`config.mk`:
```
export PLATFORM = ihp-sg13g2
export DESIGN_NAME = completion_writeback_queue_flat
export DESIGN_NICKNAME = d
export VERILOG_FILES = /design/src/rtl/completion_writeback_queue_if.sv /design/src/rtl/completion_writeback_queue.sv /design/src/flat_wrapper.sv
export SDC_FILE = /design/constraint.sdc
export NUM_CORES = 2
export LEC_CHECK = 0
export BUFFER_PORTS_ARGS = -buffer_cell sg13g2_buf_2
export CORE_MARGIN = 24
export CORE_UTILIZATION = 65
export DETAILED_ROUTE_END_ITERATION = 6
export PLACE_DENSITY = 0.87
export RECOVER_POWER = 50
export REMOVE_ABC_BUFFERS = 1
export SETUP_SLACK_MARGIN = 0.4
export SLEW_MARGIN = 20
export SYNTH_ARGS = -nofsm -noshare
export SYNTH_HDL_FRONTEND = slang
export SYNTH_SLANG_ARGS = --single-unit
```
`constraint.sdc`:
```
create_clock -name clk -period 4.65 [get_ports clk]
set_input_delay 0.6975 -clock clk [delete_from_list [all_inputs] [get_ports clk]]
set_output_delay 0.6975 -clock clk [all_outputs]
set_load 0.005 [all_outputs]
```
`src/rtl/completion_writeback_queue_if.sv`:
```
// Completion writeback queue bus: execute-side result lanes
// plus the ROB-side drain slots and flow-control status.
interface completion_writeback_queue_if #(
  parameter int DEPTH     = 8,
  parameter int PAYLOAD_W = 96
);
  logic [2:0]             in_valid;
  logic [3*PAYLOAD_W-1:0] in_payload;
  logic                   wb_allowin;
  logic                   drain_en;
  logic [1:0]             out_valid;
  logic [2*PAYLOAD_W-1:0] out_payload;
  logic [$clog2(DEPTH):0] occupancy;

  // Environment side: drives lanes and drain enable.
  modport master (
    output in_valid,
    output in_payload,
    output drain_en,
    input  wb_allowin,
    input  out_valid,
    input  out_payload,
    input  occupancy
  );

  // Queue side.
  modport slave (
    input  in_valid,
    input  in_payload,
    input  drain_en,
    output wb_allowin,
    output out_valid,
    output out_payload,
    output occupancy
  );
endinterface

```
`src/rtl/completion_writeback_queue.sv`:
```
// Completion writeback queue: compacts up to three execute
// results per cycle into a FIFO and drains two per cycle.
module completion_writeback_queue #(
  parameter int DEPTH          = 8,
  parameter int PAYLOAD_W      = 96,
  parameter int ALLOWIN_MARGIN = 6
) (
  input  logic clk,
  input  logic resetn,
  input  logic flush,
  completion_writeback_queue_if.slave wb
);
  localparam int AW = $clog2(DEPTH);
  localparam int PW = AW + 1;
  localparam logic [PW-1:0] DEPTH_C  = PW'(DEPTH);
  localparam logic [PW-1:0] MARGIN_C = PW'(ALLOWIN_MARGIN);
  localparam logic [PW-1:0] ONE_C    = PW'(1);
  localparam logic [PW-1:0] TWO_C    = PW'(2);

  logic [PW-1:0]        head_q;
  logic [PW-1:0]        head_d;
  logic [PW-1:0]        tail_q;
  logic [PW-1:0]        tail_d;
  logic                 allowin_q;
  logic                 allowin_d;
  logic [PAYLOAD_W-1:0] mem_q [DEPTH];

  logic [PW-1:0] occ;
  logic [PW-1:0] free;
  logic [PW-1:0] enq_n;
  logic [PW-1:0] deq_n;
  logic [PW-1:0] occ_nxt;
  logic [2:0]    wen;
  logic [AW-1:0] waddr [3];
  logic [AW-1:0] raddr0;
  logic [AW-1:0] raddr1;

  // Occupancy and free space from the wrap-bit pointers.
  always_comb begin
    occ  = tail_q - head_q;
    free = DEPTH_C - occ;
  end

  // Compact valid lanes onto consecutive slots; lanes that
  // do not fit are dropped so head is never overrun.
  always_comb begin
    enq_n = '0;
    wen   = '0;
    for (int i = 0; i < 3; i++) begin
      waddr[i] = tail_q[AW-1:0] + enq_n[AW-1:0];
      if (wb.in_valid[i] && (enq_n < free)) begin
        wen[i] = 1'b1;
        enq_n  = enq_n + ONE_C;
      end
    end
  end

  // Drain count: up to two oldest entries when the ROB accepts.
  always_comb begin
    deq_n = '0;
    if (wb.drain_en) begin
      if (occ >= TWO_C) begin
        deq_n = TWO_C;
      end else if (occ == ONE_C) begin
        deq_n = ONE_C;
      end
    end
  end

  // Next pointers and registered issue back-pressure.
  always_comb begin
    head_d    = head_q + deq_n;
    tail_d    = tail_q + enq_n;
    occ_nxt   = occ + enq_n - deq_n;
    allowin_d = (DEPTH_C - occ_nxt) >= MARGIN_C;
  end

  // Pointer and allowin state; flush behaves like reset.
  always_ff @(posedge clk) begin
    if (!resetn || flush) begin
      head_q    <= '0;
      tail_q    <= '0;
      allowin_q <= 1'b1;
    end else begin
      head_q    <= head_d;
      tail_q    <= tail_d;
      allowin_q <= allowin_d;
    end
  end

  // Payload storage is not reset; only accepted lanes write.
  always_ff @(posedge clk) begin
    if (resetn && !flush) begin
      for (int i = 0; i < 3; i++) begin
        if (wen[i]) begin
          mem_q[waddr[i]] <=
            wb.in_payload[i*PAYLOAD_W +: PAYLOAD_W];
        end
      end
    end
  end

  // Read the two oldest entries straight from storage.
  always_comb begin
    raddr0         = head_q[AW-1:0];
    raddr1         = head_q[AW-1:0] + 1'b1;
    wb.out_valid   = {occ >= TWO_C, occ != '0};
    wb.out_payload = {mem_q[raddr1], mem_q[raddr0]};
    wb.occupancy   = occ;
    wb.wb_allowin  = allowin_q;
  end

  // Upstream must never present more results than free slots.
  property p_no_overflow;
    @(posedge clk) disable iff (!resetn || flush)
      PW'($countones(wb.in_valid)) <= free;
  endproperty
  a_no_overflow: assert property (p_no_overflow);

endmodule
```
`src/flat_wrapper.sv`:
```
// flat-port wrapper written by rule: the top's interface ports become plain ports
module completion_writeback_queue_flat 
#(
  parameter int DEPTH          = 8,
  parameter int PAYLOAD_W      = 96,
  parameter int ALLOWIN_MARGIN = 6
)
  (clk, resetn, flush, wb_in_valid, wb_in_payload, wb_drain_en, wb_wb_allowin, wb_out_valid, wb_out_payload, wb_occupancy);
  completion_writeback_queue_if #(.DEPTH(DEPTH), .PAYLOAD_W(PAYLOAD_W)) wb_i ();
  input  logic clk;
  input  logic resetn;
  input  logic flush;
  input wire logic [$bits(wb_i.in_valid)-1:0] wb_in_valid;
  input wire logic [$bits(wb_i.in_payload)-1:0] wb_in_payload;
  input wire logic [$bits(wb_i.drain_en)-1:0] wb_drain_en;
  output wire logic [$bits(wb_i.wb_allowin)-1:0] wb_wb_allowin;
  output wire logic [$bits(wb_i.out_valid)-1:0] wb_out_valid;
  output wire logic [$bits(wb_i.out_payload)-1:0] wb_out_payload;
  output wire logic [$bits(wb_i.occupancy)-1:0] wb_occupancy;
  assign wb_i.in_valid = wb_in_valid;
  assign wb_i.in_payload = wb_in_payload;
  assign wb_i.drain_en = wb_drain_en;
  assign wb_wb_allowin = wb_i.wb_allowin;
  assign wb_out_valid = wb_i.out_valid;
  assign wb_out_payload = wb_i.out_payload;
  assign wb_occupancy = wb_i.occupancy;
  completion_writeback_queue #(.DEPTH(DEPTH), .PAYLOAD_W(PAYLOAD_W), .ALLOWIN_MARGIN(ALLOWIN_MARGIN)) u_core (.clk(clk), .resetn(resetn), .flush(flush), .wb(wb_i));
endmodule
```
Word-level counts from Yosys, hierarchy flattened

Memory sizes are Yosys's and may differ from the RTL's. A register that Yosys moved wholly into a read port is not among the register bits.
Index checks and enable logic that the tools add are counted.
Widths: inputs -> output; s select.

Output and inout bits: 199
ROM bits: 0
Input port bits: 295
Register bits after elaboration: 9
Word-level logic and storage cells: 49
Memories: 1
Latch bits: 0
Memory bits (writable): 768

Memories:

| name         | words | width | read ports | clocked after Yosys merged registers in | write ports | RTL line                         | text |
|---|---|---|---|---|---|---|---|
| u_core.mem_q | 8     | 96    | 2          | 1                                       | 3           | completion_writeback_queue.sv:26 | `logic [PAYLOAD_W-1:0] mem_q [DEPTH];` |

Eq/ne operators: 1
Add/subtract/negate cells: 12
Shifts and indexed selects: 0
Divide/modulo/power cells: 0
Reduce and logical (&&, ||, !) cells: 8
Bitwise gates (word level): 0
Order comparisons: 5
Multipliers: 0
Mux-type cells: 19

Operators by type and width:

| cell                | number |
|---|---|
| $mux 4              | 4 |
| $mux 1              | 14 |
| $add 4x4->4         | 3 |
| $sub 4x4->4         | 2 |
| $sub 4x4->4 const A | 2 |
| $add 4x1->4 const B | 1 |
| $eq 4x1->1 const B  | 1 |
| $ge 4x2->1 const B  | 1 |
| $ge 4x3->1 const B  | 1 |
| $logic_and 1x1->1   | 4 |
| $lt 1x4->1          | 1 |
| $lt 1x4->1 const A  | 1 |
| $lt 4x4->1          | 1 |
| $reduce_bool 4->1   | 1 |
| $add 3x1->3         | 1 |
| $add 3x1->3 const B | 1 |
| $add 3x3->3         | 1 |
| $mux 3              | 1 |
| $add 1x1->2 const B | 1 |
| $logic_not 1->1     | 2 |
| $logic_or 1x1->1    | 1 |

Logic depth before layout (Yosys ltp)

Depth after elaboration: 15
Depth in mapped cells: 17
Depth with buffers taken out: 10

Worst setup path before layout

No wires, ideal clock.

Kind: reg-to-output
From: register u_core.head_q[2]
To: output port wb_out_payload[140]
Data arrival time: 1420 ps
Buffers on the path: 4
Setup slack: 2532 ps
Stages on the path, launching flop included: 8
Required time: 3953 ps
Path through: dfrbpq_1 -> buf_8 -> inv_1 -> xnor2_1 -> buf_1 -> buf_1 -> buf_1 -> mux4_1

Cells in the longest elaborated chain, start to end: 2

RTL lines:

| element                | RTL line                          | text |
|---|---|---|
| from (decl)            | completion_writeback_queue.sv:20  | `logic [PW-1:0] head_q;` |
| from (signal assigned) | completion_writeback_queue.sv:81  | `head_q <= '0;` |
| from (signal assigned) | completion_writeback_queue.sv:85  | `head_q <= head_d;` |
| $add 3x1->3            | completion_writeback_queue.sv:106 | `raddr1 = head_q[AW-1:0] + 1'b1;` |
| $mem_v2 8x96           | n/a                               |  |
| to (decl)              | flat_wrapper.sv:18                | `output wire logic [$bits(wb_i.out_payload)-1:0] wb_out_payload;` |

Every way passes these cells.

==> results_dict.tcl <==
set metrics [dict create \
    synth_area_sq_um 101500 \
    core_area_sq_um 153800 \
    gr-total-overflow 0 \
    power_leakage_uw 3.345 \
    final_common_cell "mux2_1" \
    synth-seq-area-share 0.3751 \
    post-dp-hpwl_microns 185300 \
    postCtsHoldBufs 0 \
    crit_required_ps 4880 \
    fillers 6130 \
    ys_warn_count 1 \
    start_util 0.6599 \
    wl_per_cell_microns 36.75 \
    final_cell_mix "mux2_1 (1,993), dfrbpq_1 (777), tiehi (777), buf_1 (745), a21oi_1 (414)" \
    finClkSkew_ps 10.79 \
    die_h_microns 443.1 \
    ir_drop_v 0.005005 \
    synth_comb_area_leader "multiplexers" \
    cts_buffers 115 \
    viasPerCell 6.676 \
    dr.pass1.iters 5 \
    grt_pass1_wl_microns 345200 \
    violations "fanout limit" \
    wl_microns 235200 \
    grt_use_total 0.1498 \
    final_util 0.7425 \
    area_growth_pct 12.53 \
    grt_pass1_vias 43130 \
    cts_setup_buffers 0 \
    hold_viol 0 \
    tap_cells 0 \
    slew_viol_final 0 \
    cts.sinks 777 \
    max-cap-violations 0 \
    outcome "finished with violations" \
    avgSynthCellArea_sq_um 19.50 \
    gp_congestion 0.5647 \
    ys_ff_latch 777 \
    netlist_instances 5205 \
    max_stage_delay_ps 850 \
    cp_slowest_cell "nor3_1" \
    rows 103 \
    end_kind "flop" \
    hp-class "flop to flop" \
    synthDominantCellAreaShare 0.3751 \
    muxShareOfSynthArea 0.4284 \
    die_area_sq_um 196400 \
    vias 42730 \
    cp-start-kind "flop" \
    nets 6681 \
    fmax_mhz 244.5 \
    path_max_fanout 8 \
    crit_type "flop to flop" \
    worst_pin_slew_ps 1099 \
    drive_gt1_frac 0.08047 \
    clk_pin_slew_ps 30 \
    synth-compound-area-share 0.04267 \
    ctsResizeCount 0 \
    ioPinCount 494 \
    drt-initial-drc-count 2947 \
    slew_headroom 0.5616 \
    io_buffers 493 \
    yosys.area.top_type "dfrbpq_1" \
    drc 0 \
    cts_tree "done" \
    r2r_slack_ps 560 \
    ys.flop_type "dfrbpq_1" \
    ant_nets 0 \
    grt_max_degree 17 \
    clockBufferDepth 3 \
    min_period_ps 4089 \
    rsz0062_at_grt "no" \
    synth_area_leaders "dfrbpq_1 (38%), mux2_1 (36%), mux4_1 (7.2%), buf_1 (4.3%), a21oi_1 (3.7%)" \
    power_density_nw_per_um2 208.3 \
    dp.cells 6269 \
    arrival_ps 4320 \
    drv_fanout 1 \
    synthXorXnorAreaFrac 0.002002 \
    h-tree-depth 4 \
    period_share 0.8794 \
    stdcell_count 6400 \
    root_buffer "buf_16" \
    synth_cell_type_count 39 \
    synthSimpleGateAreaFrac 0.07566 \
    die_w_microns 443.1 \
    clk_latency_ps 350 \
    setup_violations 0 \
    path_cells "buf_1 -> xnor2_1 -> xnor2_1 -> or4_1 -> nand3_1 -> o21ai_1 -> a21oi_1 -> nor3_1 -> buf_1 -> buf_1 -> buf_1 -> mux2_1" \
    num_antenna_cells 0 \
    p_total_uw 23790 \
    crit_top_cell "buf_1" \
    antenna_found_initial 2 \
]
## routing by layer
metal	vias up	global-route usage	wire, microns
Metal5	-	0	185
Metal4	20	0.006471	11360
Metal3	1625	0.2359	101600
Metal2	20230	0.3702	122000
Metal1	20860	-	-
## cell families after synthesis
kind of cell	Yosys count
simple gates	914
flops	777
mux	2185
buf+inv	846
other cells	1
compound gates	468
xor+xnor	14
## registers in the layout, summed over array words and instances, names as in the netlist
name and count:
u_core.mem_q 768, u_core.wb.wb_allowin 1, u_core.head_q 4, u_core.tail_q 4
## synthesized netlist by cell type (all sizes together), types with 12 or more instances
master / number
nand3: 257
dfrbpq: 777
inv: 12
nand2: 172
a22oi: 13
nor2b: 207
buf: 834
mux2: 1993
a21oi: 416
o21ai: 29
mux4: 192
nor2: 225
## report_power, final
group / internal, uW / switching, uW
Sequential: 11500 / 851
Combinational: 3190 / 2100
Clock: 4050 / 2120
## worst max-delay path, delay by kind of cell, from the launching register on
family / cells / cell delay [ps]
xor+xnor: 2 / 560
compound gates: 2 / 320
simple gates: 3 / 1330
flops: 1 / 280
buf+inv: 4 / 1230
mux: 1 / 240
## cell type report
| type | count | area [sq um] | share of cell area |
|---|---|---|---|
| clock buffers | 130 | 5897 | 0.05163 |
| flip-flops and latches | 777 | 38060 | 0.3333 |
| clock inverters | 1 | 5.443 | 0.00004766 |
| multi-input cells | 3581 | 55670 | 0.4875 |
| inverters | 12 | 70.76 | 0.0006196 |
| tie cells | 777 | 5639 | 0.04938 |
| repair buffers | 1122 | 8852 | 0.07752 |
## path summary, 6_finish.rpt
path	depth (start not counted)	start	endpoint
worst max register to register	12	u_core.head_q[2]	u_core.mem_q[2][7]
worst min-delay path	2	u_core.head_q[3]	u_core.head_q[3]
worst min register to register	2	u_core.head_q[3]	u_core.head_q[3]
worst max-delay path	12	u_core.head_q[2]	u_core.mem_q[2][7]
## metrics by stage
step / TNS (ps) / hold WS, ps / instance area, sq um / worst slack [ps]
floorplan: -9499100 / 317.2 / 99460 / -13690
global placement: 0 / 333.8 / 108700 / 1047
detailed placement: 0 / 336.1 / 108700 / 952.0
CTS: 0 / 347.2 / 114600 / 632.0
global route: 0 / 362.8 / 114200 / 326.5
finish: 0 / 343.9 / 114200 / 560.8
(Power assumes the default switching activity.)
